File: src/rtl/tts_pkg.sv
// -----------------------------------------------------------------------------
// tts_pkg
// Shared types for the Strategy RCB configuration path: the host message
// layout, RAM (RCB) selector encoding, command/status/state enums and the
// helper that turns a RAM selector into a one-hot RCB request vector.
// No ports (package).
// -----------------------------------------------------------------------------
package tts_pkg;

    localparam int NUM_RCB    = 4;
    localparam int RCB_DATA_W = 192;
    localparam int RCB_BE_W   = 24;
    localparam int RCB_ADDR_W = 16;

    // RAM selector as carried in the host message; only single-bit values
    // name a real RCB, anything else is a decode error.
    typedef logic [7:0] t_RAM_ENCODING;
    localparam t_RAM_ENCODING RAM_SRCB = 8'h01;
    localparam t_RAM_ENCODING RAM_PRCB = 8'h02;
    localparam t_RAM_ENCODING RAM_VRCB = 8'h04;
    localparam t_RAM_ENCODING RAM_ORCB = 8'h08;

    typedef enum logic [7:0] {
        CMD_WRITE = 8'h01,
        CMD_READ  = 8'h02
    } t_cfg_cmd;

    typedef enum logic [1:0] {
        ST_OK         = 2'd0,
        ST_DECODE_ERR = 2'd1,
        ST_TIMEOUT    = 2'd2
    } t_cfg_status;

    typedef enum logic [1:0] {
        IDLE   = 2'd0,
        DECODE = 2'd1,
        ISSUE  = 2'd2,
        RESP   = 2'd3
    } t_cfg_state;

    // addr is 17 bits so an out-of-range bit 16 can be detected.
    typedef struct packed {
        logic [7:0]            cmd;
        t_RAM_ENCODING         ram;
        logic [6:0]            res;
        logic [16:0]           addr;
        logic [RCB_BE_W-1:0]   byte_en;
        logic [RCB_DATA_W-1:0] data;
    } t_host_msg_map;

    function automatic logic [NUM_RCB-1:0] ram_to_onehot(input t_RAM_ENCODING ram);
        logic [NUM_RCB-1:0] onehot;
        case (ram)
            RAM_SRCB: onehot = 4'b0001;
            RAM_PRCB: onehot = 4'b0010;
            RAM_VRCB: onehot = 4'b0100;
            RAM_ORCB: onehot = 4'b1000;
            default:  onehot = 4'b0000;
        endcase
        return onehot;
    endfunction

endpackage

File: src/rtl/tts_rcb_cfg_ctrl.sv
// -----------------------------------------------------------------------------
// tts_rcb_cfg_ctrl
// Host-side configuration controller for the four Strategy RCBs. Takes one
// host message at a time, decodes it, issues a single read or write on the
// selected RCB, waits for that RCB's ack and returns a status/data response.
//
// Optional feature macro: TTS_CFG_TIMEOUT_EN -- adds an ack timeout counter
// (TIMEOUT_CYCLES) that aborts ISSUE with status ST_TIMEOUT.
//
// Ports:
//   clk, rst_n             clock, asynchronous active-low reset
//   host_valid/ready/msg   host message handshake and packed message
//   rsp_valid/ready        response handshake
//   rsp_status, rsp_data   response status (t_cfg_status) and read data
//   rcb_req (one-hot), rcb_we, rcb_addr, rcb_byte_en, rcb_wdata
//                          request to the RCBs, stable until acked
//   rcb_ack, rcb_rdata     per-RCB ack pulse and read data
// -----------------------------------------------------------------------------
module tts_rcb_cfg_ctrl
    import tts_pkg::*;
#(
    parameter int RCB_DEPTH = 4096
`ifdef TTS_CFG_TIMEOUT_EN
    ,
    parameter int TIMEOUT_CYCLES = 1024
`endif
) (
    input  logic                                clk,
    input  logic                                rst_n,
    input  logic                                host_valid,
    output logic                                host_ready,
    input  t_host_msg_map                       host_msg,
    output logic                                rsp_valid,
    input  logic                                rsp_ready,
    output logic [1:0]                          rsp_status,
    output logic [RCB_DATA_W-1:0]               rsp_data,
    output logic [NUM_RCB-1:0]                  rcb_req,
    output logic                                rcb_we,
    output logic [RCB_ADDR_W-1:0]               rcb_addr,
    output logic [RCB_BE_W-1:0]                 rcb_byte_en,
    output logic [RCB_DATA_W-1:0]               rcb_wdata,
    input  logic [NUM_RCB-1:0]                  rcb_ack,
    input  logic [NUM_RCB-1:0][RCB_DATA_W-1:0]  rcb_rdata
);

    localparam logic [16:0] DEPTH_LIM = 17'(RCB_DEPTH);

    t_cfg_state            state_q,       state_d;
    logic                  host_ready_q,  host_ready_d;
    logic [7:0]            cmd_q,         cmd_d;
    t_RAM_ENCODING         ram_q,         ram_d;
    logic                  addr_hi_q,     addr_hi_d;
    logic [NUM_RCB-1:0]    rcb_req_q,     rcb_req_d;
    logic                  rcb_we_q,      rcb_we_d;
    logic [RCB_ADDR_W-1:0] rcb_addr_q,    rcb_addr_d;
    logic [RCB_BE_W-1:0]   rcb_byte_en_q, rcb_byte_en_d;
    logic [RCB_DATA_W-1:0] rcb_wdata_q,   rcb_wdata_d;
    logic                  rsp_valid_q,   rsp_valid_d;
    t_cfg_status           rsp_status_q,  rsp_status_d;
    logic [RCB_DATA_W-1:0] rsp_data_q,    rsp_data_d;

    logic                  dec_err_s;
    logic                  ack_hit_s;
    logic [RCB_DATA_W-1:0] sel_rdata_s;
    logic                  unused_res_s;

`ifdef TTS_CFG_TIMEOUT_EN
    localparam int          CNT_W   = $clog2(TIMEOUT_CYCLES + 1);
    localparam logic [CNT_W-1:0] CNT_LAST = CNT_W'(TIMEOUT_CYCLES - 1);
    logic [CNT_W-1:0]       cnt_q, cnt_d;
`endif

    // The reserved field carries no meaning for this block.
    assign unused_res_s = ^host_msg.res;

    // Decode, ack detection and the whole next-state / output computation.
    always_comb begin
        state_d       = state_q;
        host_ready_d  = host_ready_q;
        cmd_d         = cmd_q;
        ram_d         = ram_q;
        addr_hi_d     = addr_hi_q;
        rcb_req_d     = rcb_req_q;
        rcb_we_d      = rcb_we_q;
        rcb_addr_d    = rcb_addr_q;
        rcb_byte_en_d = rcb_byte_en_q;
        rcb_wdata_d   = rcb_wdata_q;
        rsp_valid_d   = rsp_valid_q;
        rsp_status_d  = rsp_status_q;
        rsp_data_d    = rsp_data_q;
`ifdef TTS_CFG_TIMEOUT_EN
        cnt_d         = cnt_q;
`endif

        dec_err_s = ((cmd_q != CMD_WRITE) && (cmd_q != CMD_READ))
                 || (ram_to_onehot(ram_q) == 4'b0000)
                 || (addr_hi_q != 1'b0)
                 || ({1'b0, rcb_addr_q} >= DEPTH_LIM);

        // Only the lane we requested can complete the transaction.
        ack_hit_s = |(rcb_ack & rcb_req_q);

        // And-or mux: rcb_req_q is one-hot during ISSUE.
        sel_rdata_s = {RCB_DATA_W{1'b0}};
        for (int i = 0; i < NUM_RCB; i++) begin
            sel_rdata_s = sel_rdata_s | (rcb_rdata[i] & {RCB_DATA_W{rcb_req_q[i]}});
        end

        case (state_q)
            IDLE: begin
                if (host_valid && host_ready_q) begin
                    // RCB-facing fields are loaded now; they only matter once
                    // rcb_req rises, and stay put until the next accept.
                    cmd_d         = host_msg.cmd;
                    ram_d         = host_msg.ram;
                    addr_hi_d     = host_msg.addr[16];
                    rcb_we_d      = (host_msg.cmd == CMD_WRITE);
                    rcb_addr_d    = host_msg.addr[15:0];
                    rcb_byte_en_d = host_msg.byte_en;
                    rcb_wdata_d   = host_msg.data;
                    host_ready_d  = 1'b0;
                    state_d       = DECODE;
                end else begin
                    state_d = IDLE;
                end
            end
            DECODE: begin
                if (dec_err_s) begin
                    rsp_valid_d  = 1'b1;
                    rsp_status_d = ST_DECODE_ERR;
                    rsp_data_d   = {RCB_DATA_W{1'b0}};
                    state_d      = RESP;
                end else begin
                    rcb_req_d = ram_to_onehot(ram_q);
`ifdef TTS_CFG_TIMEOUT_EN
                    cnt_d     = {CNT_W{1'b0}};
`endif
                    state_d   = ISSUE;
                end
            end
            ISSUE: begin
                // An ack in the timeout cycle still counts as success.
                if (ack_hit_s) begin
                    rcb_req_d    = {NUM_RCB{1'b0}};
                    rsp_valid_d  = 1'b1;
                    rsp_status_d = ST_OK;
                    rsp_data_d   = rcb_we_q ? {RCB_DATA_W{1'b0}} : sel_rdata_s;
                    state_d      = RESP;
                end
`ifdef TTS_CFG_TIMEOUT_EN
                else if (cnt_q == CNT_LAST) begin
                    rcb_req_d    = {NUM_RCB{1'b0}};
                    rsp_valid_d  = 1'b1;
                    rsp_status_d = ST_TIMEOUT;
                    rsp_data_d   = {RCB_DATA_W{1'b0}};
                    state_d      = RESP;
                end else begin
                    cnt_d = cnt_q + {{(CNT_W-1){1'b0}}, 1'b1};
                end
`else
                else begin
                    state_d = ISSUE;
                end
`endif
            end
            RESP: begin
                if (rsp_ready) begin
                    rsp_valid_d  = 1'b0;
                    host_ready_d = 1'b1;
                    state_d      = IDLE;
                end else begin
                    state_d = RESP;
                end
            end
            default: begin
                rcb_req_d    = {NUM_RCB{1'b0}};
                rsp_valid_d  = 1'b0;
                host_ready_d = 1'b1;
                state_d      = IDLE;
            end
        endcase
    end

    // State and registered-output flops; reset aborts any transaction silently.
    always_ff @(posedge clk or negedge rst_n) begin
        if (!rst_n) begin
            state_q       <= IDLE;
            host_ready_q  <= 1'b1;
            cmd_q         <= 8'h00;
            ram_q         <= 8'h00;
            addr_hi_q     <= 1'b0;
            rcb_req_q     <= {NUM_RCB{1'b0}};
            rcb_we_q      <= 1'b0;
            rcb_addr_q    <= {RCB_ADDR_W{1'b0}};
            rcb_byte_en_q <= {RCB_BE_W{1'b0}};
            rcb_wdata_q   <= {RCB_DATA_W{1'b0}};
            rsp_valid_q   <= 1'b0;
            rsp_status_q  <= ST_OK;
            rsp_data_q    <= {RCB_DATA_W{1'b0}};
`ifdef TTS_CFG_TIMEOUT_EN
            cnt_q         <= {CNT_W{1'b0}};
`endif
        end else begin
            state_q       <= state_d;
            host_ready_q  <= host_ready_d;
            cmd_q         <= cmd_d;
            ram_q         <= ram_d;
            addr_hi_q     <= addr_hi_d;
            rcb_req_q     <= rcb_req_d;
            rcb_we_q      <= rcb_we_d;
            rcb_addr_q    <= rcb_addr_d;
            rcb_byte_en_q <= rcb_byte_en_d;
            rcb_wdata_q   <= rcb_wdata_d;
            rsp_valid_q   <= rsp_valid_d;
            rsp_status_q  <= rsp_status_d;
            rsp_data_q    <= rsp_data_d;
`ifdef TTS_CFG_TIMEOUT_EN
            cnt_q         <= cnt_d;
`endif
        end
    end

    assign host_ready  = host_ready_q;
    assign rsp_valid   = rsp_valid_q;
    assign rsp_status  = rsp_status_q;
    assign rsp_data    = rsp_data_q;
    assign rcb_req     = rcb_req_q;
    assign rcb_we      = rcb_we_q;
    assign rcb_addr    = rcb_addr_q;
    assign rcb_byte_en = rcb_byte_en_q;
    assign rcb_wdata   = rcb_wdata_q;

endmodule

File: config.mk
export PLATFORM = ihp-sg13g2
export DESIGN_NAME = tts_rcb_cfg_ctrl
export DESIGN_NICKNAME = d
export VERILOG_FILES = /design/src/rtl/tts_pkg.sv /design/src/rtl/tts_rcb_cfg_ctrl.sv
export SDC_FILE = /design/constraint.sdc
export NUM_CORES = 1
export LEC_CHECK = 0
export CORE_AREA = 20 20 486 489
export DETAILED_ROUTE_END_ITERATION = 8
export DIE_AREA = 0 0 506 509
export DONT_BUFFER_PORTS = 1
export GPL_TIMING_DRIVEN = 1
export PLACE_DENSITY = 0.35
export SLEW_MARGIN = 20
export SYNTH_ARGS = -nofsm -noshare
export SYNTH_HDL_FRONTEND = slang
export SYNTH_SLANG_ARGS = --single-unit
File: constraint.sdc
create_clock -name clk -period 2.12 [get_ports clk]
set_input_delay 0.53 -clock clk [delete_from_list [all_inputs] [get_ports clk]]
set_output_delay 0.53 -clock clk [all_outputs]
set_load 0.02 [all_outputs]
File: ihp-sg13g2_excerpts/config.mk
# From ihp-sg13g2/config.mk (excerpt)
# The design's config.mk overrides what is set with ?=.
export DONT_USE_CELLS += \
sg13g2_lgcp_1 \
sg13g2_sighold \
sg13g2_slgcp_1 \
sg13g2_dfrbp_2
export MIN_ROUTING_LAYER    ?= Metal2
export MAX_ROUTING_LAYER    ?= Metal5
File: ihp-sg13g2_excerpts/tech.lef
# From ihp-sg13g2/lef/sg13g2_tech.lef (excerpt)
LAYER Metal1
  TYPE ROUTING ;
  DIRECTION HORIZONTAL ;
  PITCH 0.42 ;
  WIDTH 0.16 ;
END Metal1
LAYER Metal2
  TYPE ROUTING ;
  DIRECTION VERTICAL ;
  PITCH 0.48 ;
  WIDTH 0.20 ;
END Metal2
LAYER Metal3
  TYPE ROUTING ;
  DIRECTION HORIZONTAL ;
  PITCH 0.42 ;
  WIDTH 0.20 ;
END Metal3
LAYER Metal4
  TYPE ROUTING ;
  DIRECTION VERTICAL ;
  PITCH 0.48 ;
  WIDTH 0.20 ;
END Metal4
LAYER Metal5
  TYPE ROUTING ;
  DIRECTION HORIZONTAL ;
  PITCH 0.42 ;
  WIDTH 0.20 ;
END Metal5
# From ihp-sg13g2/lef/sg13g2_stdcell.lef (excerpt)
SITE CoreSite
  CLASS CORE ;
  SIZE 0.48 BY 3.78 ;
END CoreSite
File: ihp-sg13g2_excerpts/setRC.tcl
# From ihp-sg13g2/setRC.tcl (excerpt)
# Resistance in kohm and capacitance in pF, per um of wire. Final timing uses extracted values instead.
set_layer_rc -layer Metal2 -resistance 2.53519E-03 -capacitance 1.69121E-04
set_layer_rc -layer Metal3 -resistance 1.54329E-03 -capacitance 1.82832E-04
set_layer_rc -layer Metal4 -resistance 6.31424E-04 -capacitance 1.66454E-04
set_layer_rc -layer Metal5 -resistance 6.84051E-04 -capacitance 8.57431E-05
set_wire_rc -signal -resistance 2.07259E-03 -capacitance 1.73072E-04
set_wire_rc -clock -resistance 2.48603E-03 -capacitance 1.44812E-04
File: ihp-sg13g2_excerpts/cells.lib
/* An excerpt, not the whole library; the values are those that the flow read. Cells: for some kinds
   of gate, the type with the most instances after synthesis of the first run. Some cells of the
   worst setup path after layout of the first run are included. Some of that path's arcs have their
   delay table, with only the index points near the path's slews and loads. Where several tables fit
   an arc's edges, the slowest sets its delay; tables that set no delay on this path are left out.
   The other tables are samples, cut to their first index points. Everything else is left out. */
/* ihp-sg13g2/lib/sg13g2_stdcell_typ_1p20V_25C.lib */
library (sg13g2_stdcell_typ_1p20V_25C) {
  delay_model : table_lookup;
  capacitive_load_unit (1,pf);
  leakage_power_unit : "1pW";
  time_unit : "1ns";
  voltage_unit : "1V";
  nom_temperature : 25;
  nom_voltage : 1.2;
  operating_conditions (sg13g2_stdcell_typ_1p20V_25C) {
    process : 1;
    temperature : 25;
    voltage : 1.2;
  }
  power_lut_template (POWER_7x7ds1) {
    variable_1 : input_transition_time;
    variable_2 : total_output_net_capacitance;
  }
  lu_table_template (TIMING_DELAY_7x7ds1) {
    variable_1 : input_net_transition;
    variable_2 : total_output_net_capacitance;
  }
  power_lut_template (passive_POWER_7x1ds1) {
    variable_1 : input_transition_time;
  }
  cell (sg13g2_a21oi_1) {
    area : 9.072;
    pin (Y) {
      direction : "output";
      function : "!((A1*A2)+B1)";
      max_capacitance : 0.3;
      timing () {
        related_pin : "A1";
        timing_sense : negative_unate;
        timing_type : combinational;
        cell_rise (TIMING_DELAY_7x7ds1) {
          index_1 ("0.0186, 0.0966, 0.174");
          index_2 ("0.001, 0.0234");
          values ( \
            "0.0469102, 0.178703", \
            "0.0726478, 0.211162", \
            "0.0867366, 0.238452" \
          );
        }
      }
    }
    pin (A1) {
      direction : "input";
      capacitance : 0.00301392;
    }
    pin (A2) {
      direction : "input";
      capacitance : 0.00304949;
    }
    pin (B1) {
      direction : "input";
      capacitance : 0.00287829;
    }
  }
  cell (sg13g2_a22oi_1) {
    area : 10.8486;
    cell_leakage_power : 138.865;
    pin (Y) {
      direction : "output";
      function : "!((A1*A2)+(B1*B2))";
      max_capacitance : 0.3;
    }
    pin (A1) {
      direction : "input";
      capacitance : 0.00310361;
    }
    pin (A2) {
      direction : "input";
      capacitance : 0.00309569;
    }
    pin (B1) {
      direction : "input";
      capacitance : 0.00303787;
    }
    pin (B2) {
      direction : "input";
      capacitance : 0.00301539;
    }
  }
  cell (sg13g2_buf_1) {
    area : 7.2576;
    pin (X) {
      direction : "output";
      function : "A";
      max_capacitance : 0.3;
      timing () {
        related_pin : "A";
        timing_sense : positive_unate;
        timing_type : combinational;
        cell_rise (TIMING_DELAY_7x7ds1) {
          index_1 ("0.174, 0.3294");
          index_2 ("0.0234, 0.039, 0.0648");
          values ( \
            "0.170779, 0.214343, 0.286279", \
            "0.202704, 0.246186, 0.317797" \
          );
        }
      }
    }
    pin (A) {
      direction : "input";
      capacitance : 0.00226339;
    }
  }
  cell (sg13g2_dfrbpq_1) {
    area : 48.9888;
    cell_leakage_power : 510.516;
    pin (Q) {
      direction : "output";
      function : "IQ";
      max_capacitance : 0.3;
      timing () {
        related_pin : "CLK";
        timing_sense : non_unate;
        timing_type : rising_edge;
        cell_rise (TIMING_DELAY_7x7ds1) {
          index_1 ("0.0186, 0.0966, 0.174");
          index_2 ("0.0648, 0.108");
          values ( \
            "0.336742, 0.456284", \
            "0.374646, 0.494267", \
            "0.400172, 0.519756" \
          );
        }
      }
    }
    pin (CLK) {
      direction : "input";
      capacitance : 0.00276968;
      internal_power () {
        rise_power (passive_POWER_7x1ds1) {
          index_1 ("0.0186, 0.0966, 0.174");
          values ( \
            "0.0110468, 0.0106605, 0.0106869" \
          );
        }
      }
    }
    pin (D) {
      direction : "input";
      capacitance : 0.00141962;
    }
    pin (RESET_B) {
      direction : "input";
      capacitance : 0.00508666;
    }
    ff (IQ,IQN) {
      clear : "RESET_B'";
      clocked_on : "CLK";
      next_state : "D";
    }
  }
  cell (sg13g2_mux2_1) {
    area : 18.144;
    cell_leakage_power : 246.339;
    pin (X) {
      direction : "output";
      function : "(!S*A0)+(S*A1)";
      max_capacitance : 0.3;
      internal_power () {
        related_pin : "S";
        rise_power (POWER_7x7ds1) {
          index_1 ("0.0186, 0.0966");
          index_2 ("0.001, 0.0234");
          values ( \
            "0.00907677, 0.00945737", \
            "0.00898543, 0.00934673" \
          );
        }
      }
    }
    pin (A0) {
      direction : "input";
      capacitance : 0.00278055;
    }
    pin (A1) {
      direction : "input";
      capacitance : 0.00288461;
    }
    pin (S) {
      direction : "input";
      capacitance : 0.00505031;
    }
  }
  cell (sg13g2_nand2_1) {
    area : 7.2576;
    cell_leakage_power : 81.2456;
    pin (Y) {
      direction : "output";
      function : "!(A*B)";
      max_capacitance : 0.3;
      timing () {
        related_pin : "B";
        timing_sense : negative_unate;
        timing_type : combinational;
        cell_fall (TIMING_DELAY_7x7ds1) {
          index_1 ("0.0966, 0.174, 0.3294, 0.6408");
          index_2 ("0.001, 0.0234, 0.039");
          values ( \
            "0.0596944, 0.16506, 0.229528", \
            "0.0739712, 0.196359, 0.264002", \
            "0.0923331, 0.247586, 0.323694", \
            "0.116725, 0.327295, 0.421046" \
          );
        }
      }
    }
    pin (A) {
      direction : "input";
      capacitance : 0.00288593;
    }
    pin (B) {
      direction : "input";
      capacitance : 0.00297812;
    }
  }
  cell (sg13g2_o21ai_1) {
    area : 9.072;
    cell_leakage_power : 126.64;
    pin (Y) {
      direction : "output";
      function : "!((A1+A2)*B1)";
      max_capacitance : 0.3;
      timing () {
        related_pin : "B1";
        timing_sense : negative_unate;
        timing_type : combinational;
        when : "(!A1 * A2)";
        cell_rise (TIMING_DELAY_7x7ds1) {
          index_1 ("0.0186, 0.0966");
          index_2 ("0.001, 0.0234");
          values ( \
            "0.0262113, 0.103863", \
            "0.049992, 0.147256" \
          );
        }
      }
    }
    pin (A1) {
      direction : "input";
      capacitance : 0.00337155;
    }
    pin (A2) {
      direction : "input";
      capacitance : 0.0033406;
    }
    pin (B1) {
      direction : "input";
      capacitance : 0.00320963;
    }
  }
}
Cells and area after synthesis of the first run, for the excerpt's cell types
Instances and area
  dfrbpq_1: count 451, area of all instances 22093.9 um^2
  nand2_1: count 392, area of all instances 2845.0 um^2
  a22oi_1: count 386, area of all instances 4187.6 um^2
  mux2_1: count 252, area of all instances 4572.3 um^2
  o21ai_1: count 199, area of all instances 1805.3 um^2
  a21oi_1: count 194, area of all instances 1760.0 um^2
  buf_1: count 125, area of all instances 907.2 um^2
  types not in the excerpt (24): count 130, area of all instances 1850.7 um^2
  all cells: count 2129, area of all instances 40022.0 um^2

Slew, load and delay along the final worst setup path of the first run
Extracted parasitics: loads include the wires, and delays are computed at the effective capacitance, not at the whole load.
Launch
  path type: register -> register
  clock arrival at the launching flip-flop: 0.3419 ns
Arc by arc
  dfrbpq_1: timing arc CLK to Q, edges rise to rise, wire delay to the input 0.0000 ns, input transition 0.0258 ns, load capacitance 0.0963 pF, arc delay 0.4243 ns
  buf_4: timing arc A to X, edges rise to rise, wire delay to the input 0.0000 ns, input transition 0.3920 ns, load capacitance 0.0704 pF, arc delay 0.2612 ns
  buf_2: timing arc A to X, edges rise to rise, wire delay to the input 0.0026 ns, input transition 0.0961 ns, load capacitance 0.0991 pF, arc delay 0.2338 ns
  buf_1: timing arc A to X, edges rise to rise, wire delay to the input 0.0056 ns, input transition 0.2076 ns, load capacitance 0.0378 pF, arc delay 0.2171 ns
  a22oi_1: timing arc B2 to Y, edges rise to fall, wire delay to the input 0.0012 ns, input transition 0.1598 ns, load capacitance 0.0040 pF, arc delay 0.0888 ns
  a21oi_1: timing arc A1 to Y, edges fall to rise, wire delay to the input 0.0000 ns, input transition 0.0760 ns, load capacitance 0.0224 pF, arc delay 0.1963 ns
  nand2_1: timing arc B to Y, edges rise to fall, wire delay to the input 0.0006 ns, input transition 0.2124 ns, load capacitance 0.0145 pF, arc delay 0.1571 ns
  buf_4: timing arc A to X, edges fall to fall, wire delay to the input 0.0004 ns, input transition 0.1154 ns, load capacitance 0.0051 pF, arc delay 0.1088 ns
  o21ai_1: timing arc B1 to Y, edges fall to rise, wire delay to the input 0.0001 ns, input transition 0.0231 ns, load capacitance 0.0032 pF, arc delay 0.0355 ns
At the end point
  arrival: 2.0751 ns
  required time: 2.3264 ns
  setup slack: 0.2513 ns

==> metrics, run 1 <==
outcome complete, but fails checks; failing checks fanout limit; overall routed net length 218100 um; Synth Warn # 1; min Tclk post-route between 1.5 and 2 ns; crit end category register; count of cell types in the netlist 31; Synth Cell Area about 40000 sq um; Root Buffer buf_16; critical path class register to register; Post-Syn Nets ~3200; worst vdd ir ~14 mV; Longest Clk Path Bufs 3; first-pass detailed-route iteration total 5; CTS clk-pin slew, worst paths about 0.030 ns; max-fanout violation count 1; Max Clk Rate around 540 MHz; Critical Path Source Type register; first-pass GRT wire length between 200000 and 300000 um; Design Area, Final 45750 sq um; LEAKAGE between 10 and 15 uW; Reg2Reg Setup Slack 0.25 ns; FF+latch count, synth around 450; CP peak stage delay ~0.42 ns; Final Hold Fails 0; I/O Pins approximately 1500; unrepaired setup endpoints after global routing no; CTS tree built; post-route insts no fill 2429; Main synth FF type dfrbpq_1; core footprint roughly 220000 sq um; clock sink total about 450; Place WS -0.6646 ns; DP HPWL approximately 190000 um; Die Width 506 um; via count ~20000; clock skew about 0.017 ns; initial core utilization between 15 and 20%; worst path arrival time between 2 and 2.5 ns; Max Cap Viol 0; global route overflow 0; Overall Power 28370 uW; Slew Limit Fails 0; CP Data Required Time 2.33 ns; layout cell share with drive strength beyond 1 under 10%; area grow syn2layout 14.27%; crit-path leading delay family buffers and inverters; Post-Synthesis Cells 2129; CP most frequent cell buf_4; die span in y approximately 510 um; Die Footprint approximately 260000 sq um; Setup TNS Final 0 ns; Final setup viols 0; HP Class input pin to register; Port Buf Inserts 0; critical path's slowest cell dfrbpq_1; # nets final roughly 3500; WP buf/inv 4; sequential share of the synthesized area between 50% and 60%; DP Area around 41000 sq um; RD Place Congestion just under 0.8; final period utilization 88.15%; initial DRC count 1445; row count 123; crit-path cells buf_4 -> buf_2 -> buf_1 -> a22oi_1 -> a21oi_1 -> nand2_1 -> buf_4 -> o21ai_1; average size of a mapped cell 18.81 sq um; Post-CTS Repair Setup Buffers 0; Tightest Pin Transition between 0.5 and 0.6 ns; WL/cell around 90 um; GRT Overall Usage roughly 10%; vias in the first global route 19690; vias per cell approximately 8.3; Power Density just over 600 nW/um^2; CTS H-Tree Depth 4; fillers approximately 15000; worst skew pair latency 0.35 ns; setup slack after layout approximately 0.25 ns; tap cells 0; ANT nets after route 0; initial antenna violation count 17; crit path max fanout 8; Placed Instances roughly 2300; largest net degree at the start of global routing around 250; DRC Markers 0; CTS buffer count 74; Relative slew margins ~80%
## state kept, by name, summed over array words and instances (netlist names), 2 cells and up
register / count
cmd_q: 8
ram_q: 8
rcb_wdata: 192
state_q: 2
rcb_req: 4
rcb_byte_en: 24
rsp_data: 192
rcb_addr: 16
## synth_stat cells (all sizes together), types with 3 or more instances
cell type,count,area (sq um)
inv,5,27.22
dfrbpq,451,22090
a22oi,386,4188
and2,4,36.29
nand2,392,2845
o21ai,199,1805
buf,215,2304
a21oi,195,1774
a21o,3,38.10
nand2b,3,27.22
mux2,252,4572
nor4,10,152.4
## report_power, final
part           switching (uW)  internal [uW]  total, uW
Clock                    2970           5620       8600
Combinational             777           1160       1940
Sequential               3160          14700      17800
## what timing repair did
item                       in CTS  in global routing
setup endpoints to repair      63                176
resized for setup               2                  7
pin swaps                       0                  0
hold buffers                    0                  0
## per-layer routing
metal	global-route usage [%]	wire, um
Metal2	22.30	102300
Metal4	1.268	10620
Metal5	0.3321	2137
Metal3	17.54	103100
## through the flow
step           utilization (%)  hold WS, ns
2_1_floorplan                -       0.2829
3_3_place_gp             19.09       0.3104
3_5_place_dp             19.12       0.3173
4_1_cts                  20.86       0.1414
5_1_grt                  21.13       0.1573
6_report                 21.13       0.3109
## layout make-up
cell class / instances / area (sq um) / area share (%)
flip-flops and latches: 451 / 22090 / 48.29
multi-input cells: 1457 / 15600 / 34.11
repair buffers: 430 / 4280 / 9.356
clock buffers: 82 / 3720 / 8.130
inverters: 5 / 27.22 / 0.05949
diodes: 3 / 16.33 / 0.03569
tie cells: 1 / 7.258 / 0.01586
## cells by family after synthesis
logic type,count (synthesis),share of synthesized area [%]
compound gates,783,19.50
mux,252,11.42
xor+xnor,2,0.07254
other cells,1,0.01813
flops,451,55.20
simple gates,420,7.952
buf+inv,220,5.826
## placed cells by master, fill, tap and decap left out, drive strengths merged
cell type  Yosys  layout
nor2           2       2
nand3b         1       1
nand2        392     392
nand3          1       1
mux2         252     252
nand2b         3       3
xor2           1       1
inv            5       5
or2            1       1
a21o           3       3
a22oi        386     386
a21oi        195     195
nand4          2       2
buf          215     512
nor3           1       1
nor4          10      10
dfrbpq       451     451
o21ai        199     199
and4           1       1
xnor2          1       1
and2           4       4
antennanp      0       3
tielo          1       1
and3           1       1
or4            1       1
## path summary, 6_finish.rpt
| check | startpoint | endpoint | cells past startpoint |
|---|---|---|---|
| min in group asynchronous | rst_n | rcb_req[0] | 1 |
| setup / recovery | rcb_req[3] | rsp_data[30] | 8 |
| max in group asynchronous | rst_n | rsp_data[111] | 8 |
| hold / removal | host_msg[95] | rcb_wdata[95] | 1 |
| setup reg to reg | rcb_req[3] | rsp_data[30] | 8 |
| hold reg to reg | host_ready | host_ready | 2 |
Note: power is estimated with default switching activity, not from simulation.
==> inputs of run 2 (changes only) <==
CELL_PAD_IN_SITES_DETAIL_PLACEMENT = 0   (was unset)
CELL_PAD_IN_SITES_GLOBAL_PLACEMENT = 1   (was unset)
PLACE_DENSITY = 0.42   (was 0.35)
==> run 2 against run 1 <==
  * The flow still finishes with violations (fanout limit)
  * Sequential share of layout area rose by 0.45 points
  * Die area is the same
  * Combinational power shrank 4%
  * Register-to-register slack got worse by 0.05 ns
  * Worst setup slack worse by 0.051 ns
  * Non-clock buffer count down 53
  * Utilization shrank 0.19 points
  * Global-route usage fell by 0.44 points
  * Final cell count is 2.1% lower
  * First-iteration DRC count decreased by 0.76%
  * Maximum frequency decreased by 2.6%
  * Count of clock-buffer cells in the layout unchanged
  * Critical path type unchanged
  * Critical endpoint is now rsp_data[39]
  * Highest routed layer unchanged
==> metrics, run 2 (synthesis results as in run 1) <==
Post-CTS Repair Setup Buffers 0 (unchanged); crit end category register (unchanged); Max Clk Rate 521.0 MHz (was 535.1 MHz); Power Density 624.9 nW/um^2 (was 620.2 nW/um^2); Port Buf Inserts 0 (unchanged); max-fanout violation count 1 (unchanged); unrepaired setup endpoints after global routing no (unchanged); Design Area, Final 45330 sq um (was 45750 sq um); Final setup viols 0 (unchanged); Reg2Reg Setup Slack 0.20 ns (was 0.25 ns); global route overflow 0 (unchanged); most frequent cells in the layout dfrbpq_1, nand2_1, a22oi_1 (unchanged); wire length on Metal2 95250 um (was 102300 um); Reg2Reg Launch Point rcb_req[1] (was rcb_req[3]); post-route insts no fill 2379 (was 2429); initial antenna violation count 22 (was 17); worst skew pair latency 0.35 ns (about the same); min Tclk post-route 1.919 ns (was 1.869 ns); RD Place Congestion 0.7906 (was 0.7920); GRT Overall Usage 9.792% (was 10.24%); die span in y 509 um (unchanged); DP Area 41280 sq um (was 41390 sq um); Critical Path Source Type register (unchanged); largest net degree at the start of global routing 236 (was 248); tap cells 0 (unchanged); I/O Pins 1465 (unchanged); vias in the first global route 19220 (was 19690); final period utilization 90.54% (was 88.15%); DP HPWL 179700 um (was 188100 um); clock skew 0.01842 ns (was 0.01699 ns); CTS H-Tree Depth 4 (unchanged); first-pass detailed-route iteration total 5 (unchanged); Max Cap Viol 0 (unchanged); Root Buffer buf_16 (unchanged); Metal4 WL 8008 um (was 10620 um); overall routed net length 205900 um (was 218100 um); outcome complete, but fails checks (unchanged); clock sink total 451 (unchanged); CTS clk-pin slew, worst paths 0.03 ns (about the same); Final Hold Fails 0 (unchanged); cells on worst reg2reg path 12 (was 8); CP Data Required Time 2.34 ns (was 2.33 ns); # nets final 3399 (was 3452); critical path class register to register (unchanged); setup slack after layout 0.2006 ns (was 0.2513 ns); worst vdd ir 5.494 mV (was 14.35 mV); DR WL Metal3 100700 um (was 103100 um); CTS tree built (unchanged); WL/cell 86.55 um (was 89.78 um); layout cell share with drive strength beyond 1 7.627% (was 8.945%); initial core utilization 18.49% (unchanged); Die Footprint 257600 sq um (unchanged); area grow syn2layout 13.22% (was 14.27%); failing checks fanout limit (unchanged); via count 19460 (was 20080); HP Class input pin to async pin (was input pin to register); first-pass GRT wire length 252800 um (was 262900 um); LEAKAGE 10.97 uW (was 10.94 uW); commonest non-fill, non-tap cell in the layout dfrbpq_1 (unchanged); Setup TNS Final 0 ns (unchanged); Die Width 506 um (unchanged); core footprint 216500 sq um (unchanged); Relative slew margins 80.04% (was 79.72%); Slew Limit Fails 0 (unchanged); ANT nets after route 0 (unchanged); initial DRC count 1434 (was 1445); DRC Markers 0 (unchanged); RR Endpoint rsp_data[39] (was rsp_data[30]); Tightest Pin Transition 0.5006 ns (was 0.5084 ns); Placed Instances 2253 (was 2266); vias per cell 8.179 (was 8.266); crit path max fanout 8 (unchanged); row count 123 (unchanged); CTS buffer count 74 (unchanged); Longest Clk Path Bufs 3 (unchanged); worst path arrival time 2.14 ns (was 2.08 ns); Place WS -0.5104 ns (was -0.6646 ns)
run 2: cell count changes in the layout (fill, tap and decap cells not counted), sizes merged:
cell and change:
antennanp +3, buf -53
run 2: what timing repair did:
action,4_1_cts,5_1_grt
setup endpoints to repair,51,8
endpoints found under the hold margin,0,0
gates cloned,0,0
hold buffers,0,0
resized for setup,1,0
run 2: through the flow:
stage	hold WS (ns)	util (%)	total power, uW
floorplan	0.2829	-	18040
CTS	0.1442	20.80	28480
finish	0.3077	20.94	28320
detailed placement	0.3156	19.07	19920
global route	0.1247	20.94	29200
global placement	0.3083	19.06	19850
run 2: power breakdown:
group / total, uW / internal (uW) / switching [uW]
Combinational: 1870 / 1150 / 713
Clock: 8550 / 5620 / 2930
Sequential: 17900 / 14700 / 3220
Total: 28300 / 21400 / 6870
run 2: final cells by class:
cell class | count | area (sq um)
Antenna cell | 6 | 32.66
Multi-Input combinational cell | 1457 | 15600
Clock buffer | 82 | 3720
Fill cell | 15020 | 171100
Inverter | 5 | 27.22
Timing Repair Buffer | 377 | 3845
Tie cell | 1 | 7.258
Sequential cell | 451 | 22090
run 2: how the worst max path moves through the flow:
stage | from | slack [ns] | endpoint
5_1_grt | rcb_req[1] | 0.07 | rsp_data[34]
2_1_floorplan | host_valid | 0.81 | rcb_wdata[100]
3_5_place_dp | rst_n | -0.51 | rsp_data[79]
6_report | rcb_req[1] | 0.20 | rsp_data[39]
3_3_place_gp | rst_n | 0.07 | rsp_data[89]
4_1_cts | rst_n | 0.16 | rsp_data[98]
run 2: layer usage:
layer	GRT usage, %	share of wire (%)
Metal2	21.10	46
Metal3	17.36	49
Metal4	0.8065	3.9
Metal5	0.2488	0.94
run 2: critical path, cell delays in order, from the launching register on:
cell and delay, ns:
dfrbpq_1 0.37, buf_8 0.17, buf_8 0.09, buf_8 0.09, buf_8 0.09, buf_8 0.09, buf_1 0.16, buf_1 0.19
buf_1 0.18, a22oi_1 0.11, a21oi_1 0.13, nand2_1 0.08, o21ai_1 0.05
